The PDK used here is IHP SG13G2 with a modified .lib file: the timing, capacitance and power values were changed, while the .lef, .gds and wire RC files are unchanged. All results below are for the modified .lib, and differ from what the original PDK gives.

### src/rtl/keypad_entry_buffer.sv
// Keypad entry buffer: collects decimal digits, converts to binary on enter.
// Build option KEYPAD_AUTO_SUBMIT_EN: a digit that fills the buffer submits it.
module keypad_entry_buffer #(
  parameter int MAX_DIGITS = 4,
  parameter int VALUE_W    = 14
) (
  input  logic                               clk,
  input  logic                               reset,
  input  logic                               enable,
  input  logic [3:0]                         selected_key,
  input  logic                               digit_pressed,
  input  logic                               backspace_pressed,
  input  logic                               enter_pressed,
  output logic [4*MAX_DIGITS-1:0]            digits_flat,
  output logic [$clog2(MAX_DIGITS+1)-1:0]    digit_count,
  output logic                               busy,
  output logic                               entry_valid,
  output logic [VALUE_W-1:0]                 entry_value,
  output logic [$clog2(MAX_DIGITS+1)-1:0]    entry_len,
  output logic                               overflow,
  output logic                               empty_enter,
  output logic                               dropped
);
  localparam int CW = $clog2(MAX_DIGITS+1);

  typedef enum logic [1:0] {IDLE, CONVERT, DONE} state_t;

  state_t                      state;
  logic [MAX_DIGITS-1:0][3:0]  digits;
  logic [CW-1:0]               count;
  logic [CW-1:0]               idx;
  logic [VALUE_W-1:0]          acc;

  logic                        anyPress;
  logic                        digitOk;
  logic                        full;
  logic                        lastIdx;
  logic [3:0]                  curDigit;
  logic [VALUE_W-1:0]          accNext;

  assign digits_flat = digits;
  assign digit_count = count;

  assign anyPress = digit_pressed | backspace_pressed | enter_pressed;
  assign digitOk  = digit_pressed && (selected_key <= 4'd9);
  assign full     = (count == CW'(MAX_DIGITS));
  assign lastIdx  = (idx == count - CW'(1));

  // Digit under conversion; a mux keeps the index width independent of depth.
  always_comb begin
    curDigit = 4'd0;
    for (int i = 0; i < MAX_DIGITS; i++)
      if (CW'(i) == idx) curDigit = digits[i];
  end

  // acc*10 + digit as (acc<<3) + (acc<<1) + digit
  assign accNext = (acc << 3) + (acc << 1) + VALUE_W'(curDigit);

  always_ff @(posedge clk) begin
    if (reset) begin
      state       <= IDLE;
      digits      <= '0;
      count       <= '0;
      idx         <= '0;
      acc         <= '0;
      busy        <= 1'b0;
      entry_valid <= 1'b0;
      entry_value <= '0;
      entry_len   <= '0;
      overflow    <= 1'b0;
      empty_enter <= 1'b0;
      dropped     <= 1'b0;
    end else begin
      overflow    <= 1'b0;
      empty_enter <= 1'b0;
      dropped     <= 1'b0;
      entry_valid <= 1'b0;
      case (state)
        IDLE: begin
          if (enable) begin
            if (enter_pressed) begin
              if (count == '0) begin
                empty_enter <= 1'b1;
              end else begin
                state <= CONVERT;
                busy  <= 1'b1;
                acc   <= '0;
                idx   <= '0;
              end
            end else if (backspace_pressed) begin
              if (count != '0) begin
                for (int i = 0; i < MAX_DIGITS; i++)
                  if (CW'(i) == count - CW'(1)) digits[i] <= 4'd0;
                count <= count - CW'(1);
              end
            end else if (digitOk) begin
              if (full) begin
                overflow <= 1'b1;
              end else begin
                for (int i = 0; i < MAX_DIGITS; i++)
                  if (CW'(i) == count) digits[i] <= selected_key;
                count <= count + CW'(1);
`ifdef KEYPAD_AUTO_SUBMIT_EN
                if (count == CW'(MAX_DIGITS-1)) begin
                  state <= CONVERT;
                  busy  <= 1'b1;
                  acc   <= '0;
                  idx   <= '0;
                end
`endif
              end
            end
          end
        end
        CONVERT: begin
          // Result is registered on the edge entering DONE so it lines up with DONE.
          dropped <= anyPress;
          acc     <= accNext;
          idx     <= idx + CW'(1);
          if (lastIdx) begin
            state       <= DONE;
            entry_valid <= 1'b1;
            entry_value <= accNext;
            entry_len   <= count;
          end
        end
        DONE: begin
          dropped <= anyPress;
          digits  <= '0;
          count   <= '0;
          idx     <= '0;
          busy    <= 1'b0;
          state   <= IDLE;
        end
        default: begin
          state <= IDLE;
          busy  <= 1'b0;
        end
      endcase
    end
  end
endmodule

### config.mk
export PLATFORM = ihp-sg13g2
export DESIGN_NAME = keypad_entry_buffer
export DESIGN_NICKNAME = d
export VERILOG_FILES = /design/src/rtl/keypad_entry_buffer.sv
export SDC_FILE = /design/constraint.sdc
export NUM_CORES = 1
export LEC_CHECK = 0
export BUFFER_PORTS_ARGS = -buffer_cell sg13g2_buf_2
export CAP_MARGIN = 20
export CORE_ASPECT_RATIO = 0.5
export CORE_UTILIZATION = 35
export DETAILED_ROUTE_END_ITERATION = 8
export LIB_FILES = /design/modified/sg13g2_stdcell_typ_1p20V_25C.lib
export PLACE_DENSITY = 0.62
export SYNTH_ARGS = -nofsm -noshare
export SYNTH_HDL_FRONTEND = slang
export SYNTH_SLANG_ARGS = --single-unit
export TNS_END_PERCENT = 50
### constraint.sdc
create_clock -name clk -period 2.15 [get_ports clk]
set_input_delay 0.215 -clock clk [delete_from_list [all_inputs] [get_ports clk]]
set_output_delay 0.215 -clock clk [all_outputs]
set_load 0.02 [all_outputs]
### ihp-sg13g2_excerpts/config.mk
# From ihp-sg13g2/config.mk (excerpt)
# A value set with ?= is a default, which the design's own settings replace.
export DONT_USE_CELLS += \
sg13g2_lgcp_1 \
sg13g2_sighold \
sg13g2_slgcp_1 \
sg13g2_dfrbp_2
export MIN_ROUTING_LAYER    ?= Metal2
export MAX_ROUTING_LAYER    ?= Metal5
### ihp-sg13g2_excerpts/tech.lef
# From ihp-sg13g2/lef/sg13g2_tech.lef (excerpt)
LAYER Metal2
  TYPE ROUTING ;
  DIRECTION VERTICAL ;
  PITCH 0.48 ;
  WIDTH 0.20 ;
END Metal2
LAYER Metal3
  TYPE ROUTING ;
  DIRECTION HORIZONTAL ;
  PITCH 0.42 ;
  WIDTH 0.20 ;
END Metal3
LAYER Metal4
  TYPE ROUTING ;
  DIRECTION VERTICAL ;
  PITCH 0.48 ;
  WIDTH 0.20 ;
END Metal4
LAYER Metal5
  TYPE ROUTING ;
  DIRECTION HORIZONTAL ;
  PITCH 0.42 ;
  WIDTH 0.20 ;
END Metal5
# From ihp-sg13g2/lef/sg13g2_stdcell.lef (excerpt)
SITE CoreSite
  CLASS CORE ;
  SIZE 0.48 BY 3.78 ;
END CoreSite
### ihp-sg13g2_excerpts/setRC.tcl
# From ihp-sg13g2/setRC.tcl (excerpt)
# kohm/um and pF/um, for estimates until the routed wires are extracted.
set_layer_rc -layer Metal2 -resistance 2.53519E-03 -capacitance 1.69121E-04
set_layer_rc -layer Metal3 -resistance 1.54329E-03 -capacitance 1.82832E-04
set_layer_rc -layer Metal4 -resistance 6.31424E-04 -capacitance 1.66454E-04
set_layer_rc -layer Metal5 -resistance 6.84051E-04 -capacitance 8.57431E-05
set_wire_rc -signal -resistance 2.07259E-03 -capacitance 1.73072E-04
set_wire_rc -clock -resistance 2.48603E-03 -capacitance 1.44812E-04
### ihp-sg13g2_excerpts/modified/cells.lib
/* Modified .lib (not the original IHP SG13G2 values) */
/* Excerpt of the modified library that the flow read. Cells: for some kinds of gate, the type with
   the most instances after synthesis of run 1. Some cells of the worst setup path after layout of
   run 1 are included. Some of that path's arcs have their delay table, with only the index points
   near the path's slews and loads. Where several tables fit an arc's edges, the slowest sets its
   delay; tables that set no delay on this path are left out. Further tables are examples, with
   their first few index points only. Other cells, attributes and tables are omitted. */
/* /design/modified/sg13g2_stdcell_typ_1p20V_25C.lib (modified) */
library (sg13g2_stdcell_typ_1p20V_25C) {
  delay_model : table_lookup;
  capacitive_load_unit (1,pf);
  leakage_power_unit : "1pW";
  time_unit : "1ns";
  voltage_unit : "1V";
  input_threshold_pct_fall : 50;
  input_threshold_pct_rise : 50;
  nom_voltage : 1.2;
  output_threshold_pct_fall : 50;
  output_threshold_pct_rise : 50;
  slew_lower_threshold_pct_fall : 20;
  slew_lower_threshold_pct_rise : 20;
  slew_upper_threshold_pct_fall : 80;
  slew_upper_threshold_pct_rise : 80;
  power_lut_template (POWER_7x7ds1) {
    variable_1 : input_transition_time;
    variable_2 : total_output_net_capacitance;
  }
  lu_table_template (TIMING_DELAY_7x7ds1) {
    variable_1 : input_net_transition;
    variable_2 : total_output_net_capacitance;
  }
  power_lut_template (passive_POWER_7x1ds1) {
    variable_1 : input_transition_time;
  }
  cell (sg13g2_a21o_1) {
    area : 12.7008;
    pin (X) {
      direction : "output";
      function : "((A1*A2)+B1)";
      timing () {
        related_pin : "A2";
        timing_sense : positive_unate;
        timing_type : combinational;
        when : "!B1";
        cell_fall (TIMING_DELAY_7x7ds1) {
          index_1 ("0.0186, 0.0966");
          index_2 ("0.001, 0.0234");
          values ( \
            "0.0935143, 0.153481", \
            "0.122578, 0.183156" \
          );
        }
      }
    }
    pin (A1) {
      direction : "input";
      capacitance : 0.00320674;
      rise_capacitance : 0.00319778;
      fall_capacitance : 0.00321572;
    }
    pin (A2) {
      direction : "input";
      capacitance : 0.00331266;
      rise_capacitance : 0.00336464;
      fall_capacitance : 0.00326067;
    }
    pin (B1) {
      direction : "input";
      capacitance : 0.00310532;
      rise_capacitance : 0.00318123;
      fall_capacitance : 0.00302943;
    }
  }
  cell (sg13g2_a21oi_1) {
    area : 9.072;
    cell_leakage_power : 217.506;
    pin (Y) {
      direction : "output";
      function : "!((A1*A2)+B1)";
      internal_power () {
        related_pin : "B1";
        rise_power (POWER_7x7ds1) {
          index_1 ("0.0186, 0.0966");
          index_2 ("0.001, 0.0234");
          values ( \
            "0.00182997, 0.00219508", \
            "0.00178146, 0.00199201" \
          );
        }
      }
    }
    pin (A1) {
      direction : "input";
      capacitance : 0.00355643;
      rise_capacitance : 0.00352339;
      fall_capacitance : 0.00358947;
    }
    pin (A2) {
      direction : "input";
      capacitance : 0.0035984;
      rise_capacitance : 0.00365307;
      fall_capacitance : 0.00354373;
    }
    pin (B1) {
      direction : "input";
      capacitance : 0.00339638;
      rise_capacitance : 0.00347958;
      fall_capacitance : 0.00331319;
    }
  }
  cell (sg13g2_and2_1) {
    area : 9.072;
    cell_leakage_power : 169.26;
    pin (X) {
      direction : "output";
      function : "(A*B)";
    }
    pin (A) {
      direction : "input";
      capacitance : 0.00366129;
      rise_capacitance : 0.00366389;
      fall_capacitance : 0.00365867;
    }
    pin (B) {
      direction : "input";
      capacitance : 0.00365201;
      rise_capacitance : 0.00372888;
      fall_capacitance : 0.00357515;
    }
  }
  cell (sg13g2_and3_1) {
    area : 12.7008;
    pin (X) {
      direction : "output";
      function : "(A*B*C)";
      timing () {
        related_pin : "A";
        timing_sense : positive_unate;
        timing_type : combinational;
        cell_rise (TIMING_DELAY_7x7ds1) {
          index_1 ("0.0186, 0.0966");
          index_2 ("0.001, 0.0234");
          values ( \
            "0.0899004, 0.165508", \
            "0.1217, 0.197818" \
          );
        }
      }
    }
    pin (A) {
      direction : "input";
      capacitance : 0.00365144;
      rise_capacitance : 0.00364118;
      fall_capacitance : 0.00366168;
    }
    pin (B) {
      direction : "input";
      capacitance : 0.00362075;
      rise_capacitance : 0.0036814;
      fall_capacitance : 0.0035601;
    }
    pin (C) {
      direction : "input";
      capacitance : 0.00363237;
      rise_capacitance : 0.00371032;
      fall_capacitance : 0.00355442;
    }
  }
  cell (sg13g2_buf_1) {
    area : 7.2576;
    cell_leakage_power : 142.309;
    pin (X) {
      direction : "output";
      function : "A";
      timing () {
        related_pin : "A";
        timing_sense : positive_unate;
        timing_type : combinational;
        cell_fall (TIMING_DELAY_7x7ds1) {
          index_1 ("0.0966, 0.174");
          index_2 ("0.001, 0.0234");
          values ( \
            "0.105142, 0.174827", \
            "0.129668, 0.201061" \
          );
        }
      }
    }
    pin (A) {
      direction : "input";
      capacitance : 0.00307821;
      rise_capacitance : 0.00311811;
      fall_capacitance : 0.00303831;
    }
  }
  cell (sg13g2_dfrbpq_1) {
    area : 48.9888;
    cell_leakage_power : 898.508;
    pin (Q) {
      direction : "output";
      function : "IQ";
    }
    pin (CLK) {
      direction : "input";
      capacitance : 0.00335131;
      rise_capacitance : 0.00359291;
      fall_capacitance : 0.00306944;
      internal_power () {
        rise_power (passive_POWER_7x1ds1) {
          index_1 ("0.0186, 0.0966");
          values ( \
            "0.0162388, 0.0156709" \
          );
        }
      }
    }
    pin (D) {
      direction : "input";
      capacitance : 0.00171774;
      rise_capacitance : 0.00170553;
      fall_capacitance : 0.00172996;
    }
    pin (RESET_B) {
      direction : "input";
      capacitance : 0.00615486;
      rise_capacitance : 0.00616687;
      fall_capacitance : 0.00614484;
    }
    ff (IQ,IQN) {
      clear : "RESET_B'";
      clocked_on : "CLK";
      next_state : "D";
    }
  }
  cell (sg13g2_dfrbpq_2) {
    area : 50.8032;
    pin (Q) {
      direction : "output";
      function : "IQ";
      timing () {
        related_pin : "CLK";
        timing_sense : non_unate;
        timing_type : rising_edge;
        cell_rise (TIMING_DELAY_7x7ds1) {
          index_1 ("0.0186, 0.0966");
          index_2 ("0.0468, 0.078");
          values ( \
            "0.272739, 0.322397", \
            "0.315535, 0.365155" \
          );
        }
      }
    }
    pin (CLK) {
      direction : "input";
      capacitance : 0.00336266;
      rise_capacitance : 0.00360467;
      fall_capacitance : 0.00308031;
    }
    pin (D) {
      direction : "input";
      capacitance : 0.00172217;
      rise_capacitance : 0.00171013;
      fall_capacitance : 0.00173422;
    }
    pin (RESET_B) {
      direction : "input";
      capacitance : 0.00620817;
      rise_capacitance : 0.00622071;
      fall_capacitance : 0.00619773;
    }
    ff (IQ,IQN) {
      clear : "RESET_B'";
      clocked_on : "CLK";
      next_state : "D";
    }
  }
  cell (sg13g2_inv_1) {
    area : 5.4432;
    cell_leakage_power : 67.4134;
    pin (Y) {
      direction : "output";
      function : "!(A)";
      timing () {
        related_pin : "A";
        timing_sense : negative_unate;
        timing_type : combinational;
        cell_rise (TIMING_DELAY_7x7ds1) {
          index_1 ("0.0186, 0.0966");
          index_2 ("0.001, 0.0234");
          values ( \
            "0.0176856, 0.0730113", \
            "0.0342567, 0.109546" \
          );
        }
      }
    }
    pin (A) {
      direction : "input";
      capacitance : 0.00329757;
      rise_capacitance : 0.00335708;
      fall_capacitance : 0.00323807;
    }
  }
  cell (sg13g2_mux2_1) {
    area : 18.144;
    cell_leakage_power : 468.044;
    pin (X) {
      direction : "output";
      function : "(!S*A0)+(S*A1)";
    }
    pin (A0) {
      direction : "input";
      capacitance : 0.00342008;
      rise_capacitance : 0.0034723;
      fall_capacitance : 0.00336784;
    }
    pin (A1) {
      direction : "input";
      capacitance : 0.00354807;
      rise_capacitance : 0.00360009;
      fall_capacitance : 0.00349605;
    }
    pin (S) {
      direction : "input";
      capacitance : 0.00621188;
      rise_capacitance : 0.00626881;
      fall_capacitance : 0.00615496;
    }
  }
  cell (sg13g2_mux4_1) {
    area : 38.1024;
    pin (X) {
      direction : "output";
      function : "(A0*(!S0*!S1))+(A1*(S0*!S1))+(A2*(!S0*S1))+(A3*(S0*S1))";
      timing () {
        related_pin : "S0";
        timing_sense : negative_unate;
        timing_type : combinational;
        when : "(A2 * !A3 * S1)";
        cell_fall (TIMING_DELAY_7x7ds1) {
          index_1 ("0.0966, 0.174");
          index_2 ("0.001, 0.0234, 0.039");
          values ( \
            "0.182854, 0.24588, 0.277341", \
            "0.202554, 0.265512, 0.296631" \
          );
        }
      }
    }
    pin (A0) {
      direction : "input";
      capacitance : 0.00342235;
      rise_capacitance : 0.00347583;
      fall_capacitance : 0.00336887;
    }
    pin (A1) {
      direction : "input";
      capacitance : 0.00339448;
      rise_capacitance : 0.00344468;
      fall_capacitance : 0.0033443;
    }
    pin (A2) {
      direction : "input";
      capacitance : 0.00342069;
      rise_capacitance : 0.00347204;
      fall_capacitance : 0.00336934;
    }
    pin (A3) {
      direction : "input";
      capacitance : 0.00349666;
      rise_capacitance : 0.00354657;
      fall_capacitance : 0.00344673;
    }
    pin (S0) {
      direction : "input";
      capacitance : 0.010146;
      rise_capacitance : 0.0120917;
      fall_capacitance : 0.00820029;
    }
    pin (S1) {
      direction : "input";
      capacitance : 0.0061722;
      rise_capacitance : 0.00624016;
      fall_capacitance : 0.00610424;
    }
  }
  cell (sg13g2_nand2_1) {
    area : 7.2576;
    cell_leakage_power : 85.3079;
    pin (Y) {
      direction : "output";
      function : "!(A*B)";
      internal_power () {
        related_pin : "B";
        rise_power (POWER_7x7ds1) {
          index_1 ("0.0186, 0.0966");
          index_2 ("0.001, 0.0234, 0.039");
          values ( \
            "0.00226342, 0.00243461, 0.00240597", \
            "0.00208641, 0.00227666, 0.00228269" \
          );
        }
      }
    }
    pin (A) {
      direction : "input";
      capacitance : 0.00421346;
      rise_capacitance : 0.00427435;
      fall_capacitance : 0.00415256;
    }
    pin (B) {
      direction : "input";
      capacitance : 0.00434806;
      rise_capacitance : 0.0045202;
      fall_capacitance : 0.00417589;
    }
  }
  cell (sg13g2_nand3_1) {
    area : 9.072;
    pin (Y) {
      direction : "output";
      function : "!(A*B*C)";
      timing () {
        related_pin : "A";
        timing_sense : negative_unate;
        timing_type : combinational;
        cell_fall (TIMING_DELAY_7x7ds1) {
          index_1 ("0.0186, 0.0966");
          index_2 ("0.001, 0.0234");
          values ( \
            "0.0417331, 0.171231", \
            "0.0659496, 0.206227" \
          );
        }
      }
    }
    pin (A) {
      direction : "input";
      capacitance : 0.00420446;
      rise_capacitance : 0.00425698;
      fall_capacitance : 0.00415195;
    }
    pin (B) {
      direction : "input";
      capacitance : 0.00439386;
      rise_capacitance : 0.00454777;
      fall_capacitance : 0.00423994;
    }
    pin (C) {
      direction : "input";
      capacitance : 0.00434959;
      rise_capacitance : 0.00452637;
      fall_capacitance : 0.00417281;
    }
  }
  cell (sg13g2_nor2_1) {
    area : 7.2576;
    cell_leakage_power : 106.971;
    pin (Y) {
      direction : "output";
      function : "!(A+B)";
      timing () {
        related_pin : "A";
        timing_sense : negative_unate;
        timing_type : combinational;
        cell_rise (TIMING_DELAY_7x7ds1) {
          index_1 ("0.0186, 0.0966");
          index_2 ("0.001, 0.0234, 0.039");
          values ( \
            "0.0360752, 0.148709, 0.225919", \
            "0.0564251, 0.175474, 0.252944" \
          );
        }
      }
    }
    pin (A) {
      direction : "input";
      capacitance : 0.00450021;
      rise_capacitance : 0.00445803;
      fall_capacitance : 0.00454239;
    }
    pin (B) {
      direction : "input";
      capacitance : 0.00432021;
      rise_capacitance : 0.0044293;
      fall_capacitance : 0.0042111;
    }
  }
  cell (sg13g2_o21ai_1) {
    area : 9.072;
    cell_leakage_power : 183.628;
    pin (Y) {
      direction : "output";
      function : "!((A1+A2)*B1)";
      timing () {
        related_pin : "A1";
        timing_sense : negative_unate;
        timing_type : combinational;
        cell_rise (TIMING_DELAY_7x7ds1) {
          index_1 ("0.0186, 0.0966, 0.174");
          index_2 ("0.001, 0.0234");
          values ( \
            "0.0855571, 0.286243", \
            "0.122046, 0.327721", \
            "0.145772, 0.363219" \
          );
        }
      }
    }
    pin (A1) {
      direction : "input";
      capacitance : 0.00475389;
      rise_capacitance : 0.00488449;
      fall_capacitance : 0.00462328;
    }
    pin (A2) {
      direction : "input";
      capacitance : 0.00471025;
      rise_capacitance : 0.00497383;
      fall_capacitance : 0.00444666;
    }
    pin (B1) {
      direction : "input";
      capacitance : 0.00452558;
      rise_capacitance : 0.00465246;
      fall_capacitance : 0.00439869;
    }
  }
  cell (sg13g2_or2_1) {
    area : 9.072;
    cell_leakage_power : 149.363;
    pin (X) {
      direction : "output";
      function : "(A+B)";
    }
    pin (A) {
      direction : "input";
      capacitance : 0.00362906;
      rise_capacitance : 0.00361517;
      fall_capacitance : 0.00364294;
    }
    pin (B) {
      direction : "input";
      capacitance : 0.00337677;
      rise_capacitance : 0.00345297;
      fall_capacitance : 0.00330055;
    }
  }
  cell (sg13g2_or4_1) {
    area : 14.5152;
    pin (X) {
      direction : "output";
      function : "(A+B+C+D)";
      timing () {
        related_pin : "B";
        timing_sense : positive_unate;
        timing_type : combinational;
        cell_fall (TIMING_DELAY_7x7ds1) {
          index_1 ("0.0186, 0.0966");
          index_2 ("0.001, 0.0234");
          values ( \
            "0.208524, 0.308497", \
            "0.239029, 0.339182" \
          );
        }
      }
    }
    pin (A) {
      direction : "input";
      capacitance : 0.00380414;
      rise_capacitance : 0.0038235;
      fall_capacitance : 0.00378478;
    }
    pin (B) {
      direction : "input";
      capacitance : 0.00367081;
      rise_capacitance : 0.00372241;
      fall_capacitance : 0.00361923;
    }
    pin (C) {
      direction : "input";
      capacitance : 0.00362265;
      rise_capacitance : 0.00369759;
      fall_capacitance : 0.00354773;
    }
    pin (D) {
      direction : "input";
      capacitance : 0.00350197;
      rise_capacitance : 0.00365526;
      fall_capacitance : 0.00334867;
    }
  }
  cell (sg13g2_tiehi) {
    area : 7.2576;
    cell_leakage_power : 55.7435;
    pin (L_HI) {
      direction : "output";
      function : "1";
    }
  }
  cell (sg13g2_xnor2_1) {
    area : 14.5152;
    cell_leakage_power : 251.249;
    pin (Y) {
      direction : "output";
      function : "!(A^B)";
      timing () {
        related_pin : "A";
        timing_sense : non_unate;
        timing_type : combinational;
        cell_rise (TIMING_DELAY_7x7ds1) {
          index_1 ("0.0186, 0.0966");
          index_2 ("0.001, 0.0234, 0.039");
          values ( \
            "0.0489565, 0.167773, 0.248712", \
            "0.073744, 0.196725, 0.277991" \
          );
        }
      }
    }
    pin (A) {
      direction : "input";
      capacitance : 0.00550935;
      rise_capacitance : 0.00554188;
      fall_capacitance : 0.00547683;
    }
    pin (B) {
      direction : "input";
      capacitance : 0.00498654;
      rise_capacitance : 0.00500742;
      fall_capacitance : 0.00496567;
    }
  }
}
The following results are with the modified .lib, not the original.
---- Cells and area after synthesis of run 1, for the excerpt's cell types ----
instances and area
  cell type                      number  total area (µm²)
  nand2_1                        70      508.0
  nor2_1                         62      450.0
  dfrbpq_1                       59      2890.3
  a21oi_1                        54      489.9
  o21ai_1                        34      308.4
  buf_1                          34      246.8
  xnor2_1                        29      420.9
  inv_1                          18      98.0
  nand3_1                        16      145.2
  and2_1                         11      99.8
  or2_1                          11      99.8
  a21o_1                         10      127.0
  mux2_1                         4       72.6
  and3_1                         4       50.8
  mux4_1                         3       114.3
  or4_1                          2       29.0
  tiehi                          1       7.3
  types not in the excerpt (15)  121     1312.8
  total                          543     7470.9

---- Cell delays on the worst setup path of the routed design of run 1 ----
Loads are pin plus wire capacitance. Wire resistance can move a delay away from a plain table lookup.
launch
  path type ............................... register to register
  clock arrival at the launching flip-flop .. 0.4354 ns
arc by arc
  cell type  timing arc  transitions  wire delay to the input (ns)  slew at the input (ns)  fanout  load (pF)  arc delay (ns)  arrival at the output (ns)
  dfrbpq_2   CLK->Q      rise->rise   0.0000                        0.0405                  6       0.0498     0.2891          0.7245
  mux4_1     S0->X       rise->fall   0.0010                        0.1234                  3       0.0156     0.2305          0.9560
  a21o_1     A2->X       fall->fall   0.0002                        0.0610                  2       0.0165     0.1508          1.1070
  nand2_1    B->Y        fall->rise   0.0002                        0.0626                  1       0.0056     0.0532          1.1605
  a221oi_1   B2->Y       rise->fall   0.0000                        0.0561                  1       0.0045     0.0741          1.2347
  buf_2      A->X        fall->fall   0.0000                        0.0813                  3       0.0225     0.1468          1.3815
  or4_1      B->X        fall->fall   0.0005                        0.0584                  1       0.0062     0.2473          1.6294
  a22oi_1    B2->Y       fall->rise   0.0001                        0.0582                  1       0.0071     0.0933          1.7227
  and3_1     A->X        rise->rise   0.0001                        0.0921                  2       0.0111     0.1542          1.8770
  o21ai_1    A2->Y       rise->fall   0.0001                        0.0622                  2       0.0114     0.1272          2.0043
  buf_1      A->X        fall->fall   0.0001                        0.1142                  2       0.0105     0.1405          2.1449
  nand2_1    A->Y        fall->rise   0.0000                        0.0534                  1       0.0049     0.0426          2.1876
  nand3_1    A->Y        rise->fall   0.0000                        0.0385                  2       0.0129     0.1181          2.3057
  o21ai_1    A1->Y       fall->rise   0.0002                        0.1247                  1       0.0054     0.1719          2.4778
end of the path
  data arrival time ....................... 2.4779 ns
  data required time ...................... 2.4162 ns
  slack ................................... -0.0617 ns

The following results are with the modified .lib, not the original.
==> impl_metrics.csv, run 1 <==
group,metric,value,unit
setup_path,worstRegToRegCells,13,
floorplanning,start_util,0.369,
timing,finalHoldViolations,0,
synth,synthMuxAreaShare,0.0250,
floorplanning,die_x,242,µm
global_routing,track_usage,0.0673,
floorplanning,rows,26,
clock_network,insertion_delay,0.44,ns
floorplanning,die_area,33400,µm²
setup_path,startpoint,"idx[0]",
timing,finalSetupViolCount,7,
synth,synth_compound_area_frac,0.171,
timing,setup_slack,-0.0617,ns
setup_path,cp.arrival,2.48,ns
finish,syn2layout_area_growth,28.0,%
clock_network,clkTransAtPathRegs,0.04,ns
synth,synth.distinct_cells,32,
global_routing,grt_remaining_overflow,0,
timing,post-route-period-util,1.03,
finish,final_area,9570,µm²
routing,drt.antenna.violating_nets,0,
setup_path,crit_end,"entry_value[12]",
power_and_ir_drop,pwr-share-seq,0.551,
finish,finish.utilization,0.473,
run_status,failed_checks,"fanout limit, setup timing",
placement,io_buffers,50,
global_routing,grt_pass1_vias,4254,
synth,ys_ff_latch,59,
run_status,outcome,"finished, violations left",
timing,finalClockSkew,0.00922,ns
clock_network,cts_tree,"built",
placement,placed_area,8630,µm²
clock_network,cts.sinks,59,
setup_path,path_class,"flop to flop",
routing,finalWirelength,16400,µm
synth,syn_avg_cell_area,13.8,µm²
timing,relSlewSlack,0.803,
power_and_ir_drop,clkPwrFrac,0.410,
timing,rsz0062_at_grt,"true",
synth,synth-seq-area-share,0.387,
synth,synth_area,7470,µm²
setup_path,start_kind,"flop",
power_and_ir_drop,swShare,0.159,
power_and_ir_drop,peakVddDrop,8530,µV
floorplanning,pin_count,51,
setup_path,cp_max_fo,6,
finish,seq_area,2890,µm²
routing,first_iter_violations,231,
setup_path,rrSetupSlack,-0.06,ns
global_routing,grt_pass1_wl,26400,µm
timing,period_minus_slack,2.21,ns
floorplanning,taps,0,
power_and_ir_drop,comb_power_share,0.039,
routing,drc,0,
finish,fillers,1267,
power_and_ir_drop,internal-power,3.37,mW
routing,firstDrtPassIters,4,
clock_network,cts_buffers,17,
power_and_ir_drop,p_per_area,418,nW/µm²
finish,drive_above_1_share,0.124,
power_and_ir_drop,p_leak,736,nW
power_and_ir_drop,switchingPower,0.637,mW
routing,wl_per_cell,22.6,µm
clock_network,h-tree-depth,4,
finish,fin_nets,732,
setup_path,crit_required,2.42,ns
setup_path,endpoint_kind,"flop",
clock_network,clockBufferDepth,2,
setup_path,reg2reg_to,"entry_value[12]",
synth,yosysWarnings,1,
setup_path,timing.rr.start,"idx[0]",
global_routing,grt_antenna_before_repair,0,
timing,fmax,452,MHz
timing,worst_pin_slew,0.494,ns
min_path,min_from,"selected_key[0]",
finish,antenna_cells,0,
routing,dr_total_vias,4147,
clock_network,root_buffer,"buf_8",
synth,syn_inst,543,
finish,multi_input_area,4120,µm²
routing,routed_via_density,5.72,
min_path,hp-class,"input port to flop",
floorplanning,die-height,138,µm
placement,dp.final_hpwl,12800,µm
synth,synth_ff_type,"dfrbpq_1",
global_routing,grt_max_degree,17,
timing,fanout_violations,1,
synth,synthXorXnorAreaFrac,0.0699,
synth,synth_comb_area_leader,"simple AND/OR/NAND/NOR gates",
placement,place.gp.congestion,0.490,
job,drv_cap,0,
synth,synth_simple_gate_area_frac,0.283,
floorplanning,core,20200,µm²
timing,final_max_slew_viol_count,0,
[worst min path at each step]
stage | depth (start not counted) | slack (ns) | to
3_5_place_dp | 2 | 0.32 | busy
6_report | 4 | 0.10 | digits_flat[0]
2_1_floorplan | 2 | 0.32 | empty_enter
5_1_grt | 4 | 0.09 | digits_flat[8]
4_1_cts | 4 | 0.06 | digits_flat[0]
3_3_place_gp | 2 | 0.31 | busy
[layer usage]
metal	GRT usage	routed length (µm)	vias to the layer above
Metal5	0	4	-
Metal4	0.000393	525	3
Metal3	0.109	7210	98
Metal2	0.165	8680	1861
Metal1	-	-	2185
[synth_stat cells (7+ instances only)]
| library cell | instances | share of area |
|---|---|---|
| nand3_1 | 16 | 0.019 |
| a21o_1 | 10 | 0.017 |
| xnor2_1 | 29 | 0.056 |
| buf_1 | 34 | 0.033 |
| or2_1 | 11 | 0.013 |
| nor3_1 | 12 | 0.015 |
| and2_1 | 11 | 0.013 |
| nor2_1 | 62 | 0.060 |
| xor2_1 | 7 | 0.014 |
| a22oi_1 | 22 | 0.032 |
| nand3b_1 | 7 | 0.012 |
| nand2b_1 | 33 | 0.040 |
| a221oi_1 | 7 | 0.014 |
| nor2b_1 | 15 | 0.018 |
| nand2_1 | 70 | 0.068 |
| inv_1 | 18 | 0.013 |
| dfrbpq_1 | 59 | 0.39 |
| a21oi_1 | 54 | 0.066 |
| o21ai_1 | 34 | 0.041 |
[area by class of cell]
class,count,share of cell area
Multi-Input combinational cell,422,0.430
Clock buffer,22,0.0831
Sequential cell,59,0.302
Inverter,18,0.0102
Timing Repair Buffer,145,0.129
Tie cell,59,0.0448
[cells by family (layout without fill, tap and decap cells)]
group | Yosys count | after routing
flops | 59 | 59
simple gates | 251 | 251
mux | 7 | 7
other cells | 1 | 59
buf+inv | 61 | 185
xor+xnor | 36 | 36
compound gates | 128 | 128
[metrics by stage]
step | hold WS (ns) | total power, mW | instances | setup TNS, ns | worst slack, ns
floorplan | 0.317 | 2.34 | 601 | 0 | 0.000119
global placement | 0.312 | 2.38 | 692 | 0 | 0.0298
detailed placement | 0.325 | 2.38 | 692 | -0.517 | -0.101
CTS | 0.0623 | 4.03 | 725 | -0.120 | -0.0529
global route | 0.0899 | 4.10 | 725 | -1.50 | -0.203
finish | 0.100 | 4.00 | 725 | -0.174 | -0.0617
[what timing repair did]
item / CTS / global route
endpoints found under the setup margin: 10 / 13
cloned: 0 / 0
resized for setup: 5 / 3
setup buffers: 7 / 1
endpoints found under the hold margin: 2 / 0
hold buffers: 4 / 0
pin swaps: 13 / 13
[state kept, by name, summed over array words and instances (netlist names)]
name and flops:
acc 13, busy 1, digit_count 3, digits_flat 16
dropped 1, empty_enter 1, entry_len 3, entry_valid 1
entry_value 14, idx 3, overflow 1, state 2
[critical path, stage by stage (launching register included)]
cell      delay (ns)
dfrbpq_2        0.29
mux4_1          0.23
a21o_1          0.15
nand2_1         0.05
a221oi_1        0.07
buf_2           0.15
or4_1           0.25
a22oi_1         0.09
and3_1          0.15
o21ai_1         0.13
buf_1           0.14
nand2_1         0.04
nand3_1         0.12
o21ai_1         0.17
[power by group through the flow]
stage / Sequential [mW] / Clock (mW) / Combinational, mW
after floorplan: 2.23 / 0 / 0.111
after global placement: 2.23 / 0 / 0.149
after detailed placement: 2.23 / 0 / 0.150
after CTS: 2.21 / 1.67 / 0.154
after global routing: 2.21 / 1.72 / 0.173
final: 2.21 / 1.64 / 0.158
[cell usage in the layout (no fill, tap or decap), drive strengths merged]
| cell type | Yosys | routed |
|---|---|---|
| or3 | 3 | 3 |
| nor4 | 3 | 3 |
| nor2 | 62 | 62 |
| nand3b | 7 | 7 |
| tiehi | 1 | 59 |
| dfrbpq | 59 | 59 |
| a21o | 10 | 10 |
| o21ai | 34 | 34 |
| xor2 | 7 | 7 |
| and4 | 1 | 1 |
| a221oi | 7 | 7 |
| nand2b | 33 | 33 |
| xnor2 | 29 | 29 |
| and2 | 11 | 11 |
| nand3 | 16 | 16 |
| mux2 | 4 | 4 |
| and3 | 4 | 4 |
| mux4 | 3 | 3 |
| or2 | 11 | 11 |
| dlygate4sd3 | 0 | 4 |
| nand2 | 70 | 70 |
| a22oi | 22 | 22 |
| inv | 18 | 18 |
| a21oi | 55 | 55 |
| buf | 43 | 163 |
| nor2b | 15 | 15 |
| or4 | 2 | 2 |
| nand4 | 1 | 1 |
| nor3 | 12 | 12 |
Note: power is estimated with default switching activity, not from simulation.
==> inputs of run 2 (changes only) <==
--- a/config.mk
+++ b/config.mk
@@ -11,7 +11,7 @@
 export CORE_UTILIZATION = 35
 export DETAILED_ROUTE_END_ITERATION = 8
 export LIB_FILES = /design/modified/sg13g2_stdcell_typ_1p20V_25C.lib
-export PLACE_DENSITY = 0.62
+export SETUP_SLACK_MARGIN = 0.1
 export SYNTH_ARGS = -nofsm -noshare
 export SYNTH_HDL_FRONTEND = slang
 export SYNTH_SLANG_ARGS = --single-unit
The following results are with the modified .lib, not the original.
==> impl_metrics.csv, run 2 (synthesized netlist as in run 1, its figures left out) <==
group,metric,value,unit
floorplanning,die-height,138,µm
finish,finish.utilization,0.477,
finish,seq_area,2890,µm²
clock_network,insertion_delay,0.44,ns
timing,fin_tns_setup,-0.438,ns
routing,first_iter_violations,230,
global_routing,grt_pass1_wl,26400,µm
setup_path,cpLargestDelayFamily,"compound AO/OA/AOI/OAI gates",
floorplanning,die_area,33400,µm²
clock_network,cts_tree,"built",
setup_path,worstRegToRegCells,12,
floorplanning,die_x,242,µm
setup_path,cp.arrival,2.54,ns
setup_path,path_cells,"nor2b_1 -> a22oi_1 -> buf_2 -> nand2b_1 -> a21oi_1 -> a221oi_1 -> o21ai_1 -> a22oi_1 -> o21ai_1 -> buf_1 -> mux2_1 -> a21oi_2",
timing,fanout_violations,1,
routing,dr_total_vias,4134,
timing,finalClockSkew,0.00751,ns
floorplanning,pin_count,51,
timing,setup_slack,-0.0975,ns
finish,layout_commonest_cell,"buf_1",
floorplanning,core,20200,µm²
min_path,hp-class,"input port to flop",
finish,final_area,9650,µm²
setup_path,reg2reg_to,"entry_value[13]",
placement,placedCellCount,687,
setup_path,crit_buf_inv,2,
finish,largest_reg_flops,16,
min_path,hold_depth,2,
clock_network,clkTransAtPathRegs,0.04,ns
global_routing,grt_pass1_vias,4216,
timing,finalSetupViolCount,9,
clock_network,root_buffer,"buf_8",
timing,post-route-period-util,1.05,
setup_path,endpoint_kind,"flop",
power_and_ir_drop,peakVddDrop,5260,µV
setup_path,rrSetupSlack,-0.1,ns
finish,syn2layout_area_growth,29.2,%
placement,io_buffers,50,
timing,relSlewSlack,0.824,
routing,firstDrtPassIters,4,
floorplanning,rows,26,
clock_network,cts.sinks,59,
finish,final_cell_mix,"buf_1 (85), nand2_1 (70), buf_2 (69), nor2_1 (61), tiehi (59)",
placement,placed_area,8590,µm²
routing,drt.antenna.violating_nets,0,
placement,place.gp.congestion,0.495,
setup_path,slowest_delay,0.33,ns
clock_network,h-tree-depth,4,
finish,final_cells,735,
timing,worst_pin_slew,0.440,ns
routing,wl_per_cell,22.3,µm
floorplanning,taps,0,
timing,period_minus_slack,2.25,ns
global_routing,track_usage,0.0674,
setup_path,crit_required,2.44,ns
setup_path,start_kind,"flop",
placement,place_ws,-0.0730,ns
run_status,failed_checks,"fanout limit, setup timing",
timing,final_max_slew_viol_count,0,
finish,fillers,1244,
setup_path,cpMaxStageDelayCell,"o21ai_1",
timing,fmax,445,MHz
min_path,whs_endpoint,"entry_value[1]",
finish,multi_input_area,4130,µm²
min_path,min_from,"reset",
setup_path,path_class,"flop to flop",
routing,routed_via_density,5.62,
job,drv_cap,0,
timing,finalHoldViolations,0,
setup_path,cp_max_fo,6,
floorplanning,start_util,0.369,
finish,antenna_cells,0,
placement,dp.final_hpwl,12700,µm
run_status,outcome,"finished, violations left",
power_and_ir_drop,p_leak,739,nW
clock_network,cts_buffers,17,
power_and_ir_drop,p_per_area,421,nW/µm²
routing,finalWirelength,16400,µm
global_routing,grt_max_degree,17,
routing,drc,0,
global_routing,grt_remaining_overflow,0,
clock_network,clockBufferDepth,2,
timing,rsz0062_at_grt,"true",
global_routing,grt_antenna_before_repair,0,
finish,drive_above_1_share,0.131,
finish,fin_nets,733,
setup_path,timing.rr.start,"idx[0]",
## run 2: cell count changes in the layout (fill, tap and decap cells not counted)
| cell | change |
|---|---|
| nor2_1 | -1 |
| a21oi_1 | -1 |
| buf_2 | +5 |
| nor2_2 | +1 |
| a21oi_2 | +1 |
| buf_4 | -1 |
| buf_1 | +6 |
## run 2: cell type report
type	instances	share of cell area
tie	59	0.0444
sequential	59	0.300
timing repair buffer	146	0.129
clock buffer	31	0.0891
inverter	18	0.0102
multi-input combinational	422	0.428
## run 2: worst max-delay path by stage
stage                     depth (start not counted)  slack (ns)  startpoint               to
after floorplan                                  12        0.08      idx[0]  entry_value[11]
after detailed placement                         11       -0.07      idx[1]  entry_value[12]
after CTS                                        11       -0.07      idx[0]  entry_value[13]
final                                            12        -0.1      idx[0]  entry_value[13]
after global routing                             14       -0.23      idx[0]   entry_value[4]
after global placement                           14      0.0008      acc[3]  entry_value[13]
## run 2: report_power, final
group          switching, mW  internal (mW)  total, mW
combinational          0.100         0.0583      0.159
clock                  0.544           1.16       1.70
sequential           0.00962           2.20       2.21
total                  0.654           3.41       4.07
## run 2: repair_timing
action                                  4_1_cts  5_1_grt
endpoints found under the setup margin       12       18
setup buffers                                11        2
hold endpoints to repair                      3        0
pin swaps                                    20       14
gates resized for setup                       2        8
hold buffers                                  4        0
## run 2: layer usage
metal   vias up  global-route usage  wire [µm]
Metal1     2193                   -          -
Metal2     1832               0.166       8550
Metal3      107               0.109       7120
Metal4        2             0.00144        723
Metal5        -                   0          5
## run 2: through the flow
step / total power [mW] / hold slack [ns]
final: 4.07 / 0.00337
after global routing: 4.17 / 0.00818
after CTS: 4.09 / 0.00316
after detailed placement: 2.39 / 0.325
after global placement: 2.39 / 0.322
after floorplan: 2.34 / 0.317
==> inputs of run 3 (changes only) <==
--- a/config.mk
+++ b/config.mk
@@ -9,8 +9,10 @@
 export CAP_MARGIN = 20
 export CORE_ASPECT_RATIO = 0.5
 export CORE_UTILIZATION = 35
+export CTS_BUF_LIST = sg13g2_buf_8
 export DETAILED_ROUTE_END_ITERATION = 8
 export LIB_FILES = /design/modified/sg13g2_stdcell_typ_1p20V_25C.lib
+export MAX_ROUTING_LAYER = Metal4
 export SETUP_SLACK_MARGIN = 0.1
 export SYNTH_ARGS = -nofsm -noshare
 export SYNTH_HDL_FRONTEND = slang
The following results are with the modified .lib, not the original.
==> impl_metrics.csv, run 3 (synthesized netlist as in run 1, its figures left out) <==
group,metric,value,unit
run_status,outcome,"finished, violations left",
run_status,failed_checks,"fanout limit, setup timing",
setup_path,cpLargestDelayFamily,"compound AO/OA/AOI/OAI gates",
power_and_ir_drop,clkPwrFrac,0.292,
setup_path,cp.arrival,2.39,ns
setup_path,crit_end,"entry_value[4]",
timing,post-route-period-util,1.03,
setup_path,cpMaxStageDelayCell,"dfrbpq_2",
power_and_ir_drop,swShare,0.157,
floorplanning,die-height,138,µm
global_routing,grt_remaining_overflow,0,
global_routing,grt_antenna_before_repair,0,
power_and_ir_drop,p_per_area,362,nW/µm²
setup_path,cp.depth,14,
routing,drt.antenna.violating_nets,0,
finish,final_cell_mix,"buf_1 (79), nand2_1 (70), buf_2 (63), nor2_1 (61), tiehi (59)",
power_and_ir_drop,switchingPower,0.525,mW
global_routing,grt_pass1_vias,4219,
routing,first_iter_violations,237,
power_and_ir_drop,peakVddDrop,4470,µV
global_routing,grt_pass1_wl,26100,µm
min_path,hp-class,"input port to flop",
setup_path,path_cells,"mux4_1 -> a21o_1 -> a21oi_2 -> o21ai_1 -> buf_1 -> buf_1 -> buf_1 -> buf_1 -> buf_2 -> o21ai_1 -> a221oi_1 -> xnor2_1 -> nand3_1 -> a21oi_1",
power_and_ir_drop,power.total,3.34,mW
routing,routed_via_density,5.67,
routing,drc,0,
setup_path,endpoint_kind,"flop",
setup_path,reg2reg_to,"entry_value[4]",
timing,setup_slack,-0.0629,ns
setup_path,crit_required,2.32,ns
finish,fin_nets,731,
timing,period_minus_slack,2.21,ns
power_and_ir_drop,internal-power,2.81,mW
timing,relSlewSlack,0.823,
finish,drive_above_1_share,0.121,
finish,largest_reg_flops,16,
global_routing,grt_max_degree,17,
power_and_ir_drop,p_leak,747,nW
routing,wl_per_cell,22.1,µm
power_and_ir_drop,pwr-share-seq,0.661,
setup_path,cp_max_fo,6,
floorplanning,die_area,33400,µm²
timing,fin_tns_setup,-0.314,ns
global_routing,track_usage,0.0912,
floorplanning,start_util,0.369,
timing,worst_pin_slew,0.443,ns
setup_path,crit_buf_inv,5,
clock_network,clockBufferDepth,2,
timing,finalSetupViolCount,9,
timing,finalClockSkew,0.00843,ns
timing,fmax,452,MHz
setup_path,rrSetupSlack,-0.06,ns
clock_network,root_buffer,"buf_8",
routing,finalWirelength,16200,µm
finish,syn2layout_area_growth,23.3,%
placement,io_buffers,50,
floorplanning,die_x,242,µm
routing,dr_total_vias,4154,
floorplanning,taps,0,
setup_path,slowest_delay,0.26,ns
power_and_ir_drop,comb_power_share,0.047,
timing,rsz0062_at_grt,"true",
setup_path,startpoint,"idx[0]",
setup_path,path_class,"flop to flop",
clock_network,clkTransAtPathRegs,0.04,ns
setup_path,timing.rr.start,"idx[0]",
finish,layout_commonest_cell,"buf_1",
timing,hold_ws,0.0989,ns
setup_path,worstRegToRegCells,14,
min_path,hold_depth,3,
setup_path,start_kind,"flop",
finish,antenna_cells,0,
timing,finalHoldViolations,0,
placement,dp.final_hpwl,12700,µm
floorplanning,rows,26,
clock_network,cts_buffers,17,
job,drv_cap,0,
timing,fanout_violations,1,
clock_network,insertion_delay,0.32,ns
setup_path,cp_common_cell,"buf_1",
clock_network,cts_hold_buf,0,
clock_network,cts_tree,"built",
routing,firstDrtPassIters,4,
floorplanning,core,20200,µm²
timing,final_max_slew_viol_count,0,
clock_network,h-tree-depth,4,
clock_network,cts.sinks,59,
floorplanning,pin_count,51,
placement,place.gp.congestion,0.613,
run 3: worst min path at each step:
stage	start	to	slack, ns
6_report	enter_pressed	empty_enter	0.1
5_1_grt	enter_pressed	empty_enter	0.07
4_1_cts	enter_pressed	empty_enter	0.08
3_5_place_dp	busy	busy	0.32
3_3_place_gp	busy	busy	0.32
2_1_floorplan	enter_pressed	empty_enter	0.32
run 3: stage by stage:
stage,worst slack (ns),instances,instance area [µm²],utilization
floorplan,0.0787,601,7900,-
global placement,0.000844,687,8590,0.425
detailed placement,-0.0730,687,8590,0.425
CTS,-0.0607,729,9170,0.453
global route,-0.238,733,9210,0.455
finish,-0.0629,733,9210,0.455
run 3: area by class of cell:
cell class	instances	area [µm²]
clock buffers	17	401
clock inverters	14	76.2
fillers	1279	11000
inverters	18	98.0
multi-input cells	422	4120
flip-flops and latches	59	2890
tie cells	59	428
repair buffers	144	1190
run 3: timing repair:
item,4_1_cts,5_1_grt
pin swaps,20,8
setup buffers,11,4
setup endpoints to repair,12,18
gates resized for setup,3,6
run 3: worst register-to-register path, stage delays in order (launching register included):
cell      delay, ns
dfrbpq_2       0.26
mux4_1         0.22
a21o_1         0.14
a21oi_2        0.08
o21ai_1        0.19
buf_1          0.14
buf_1          0.10
buf_1          0.09
buf_1          0.09
buf_2          0.11
o21ai_1        0.08
a221oi_1       0.19
xnor2_1        0.17
nand3_1        0.12
a21oi_1        0.08
run 3: power by group through the flow:
stage | Combinational [mW] | Clock (mW) | Sequential (mW)
6_report | 0.155 | 0.974 | 2.21
5_1_grt | 0.172 | 1.06 | 2.21
4_1_cts | 0.154 | 1.00 | 2.21
3_5_place_dp | 0.152 | 0 | 2.23
3_3_place_gp | 0.151 | 0 | 2.23
2_1_floorplan | 0.111 | 0 | 2.23
run 3: per-layer routing:
layer	wire length [µm]	part of all wire	global-route usage	up-vias
Metal2	8330	0.51	0.163	1853
Metal4	812	0.050	0.000786	0
Metal1	-	-	-	2185
Metal5	0	0	-	-
Metal3	7070	0.44	0.106	116
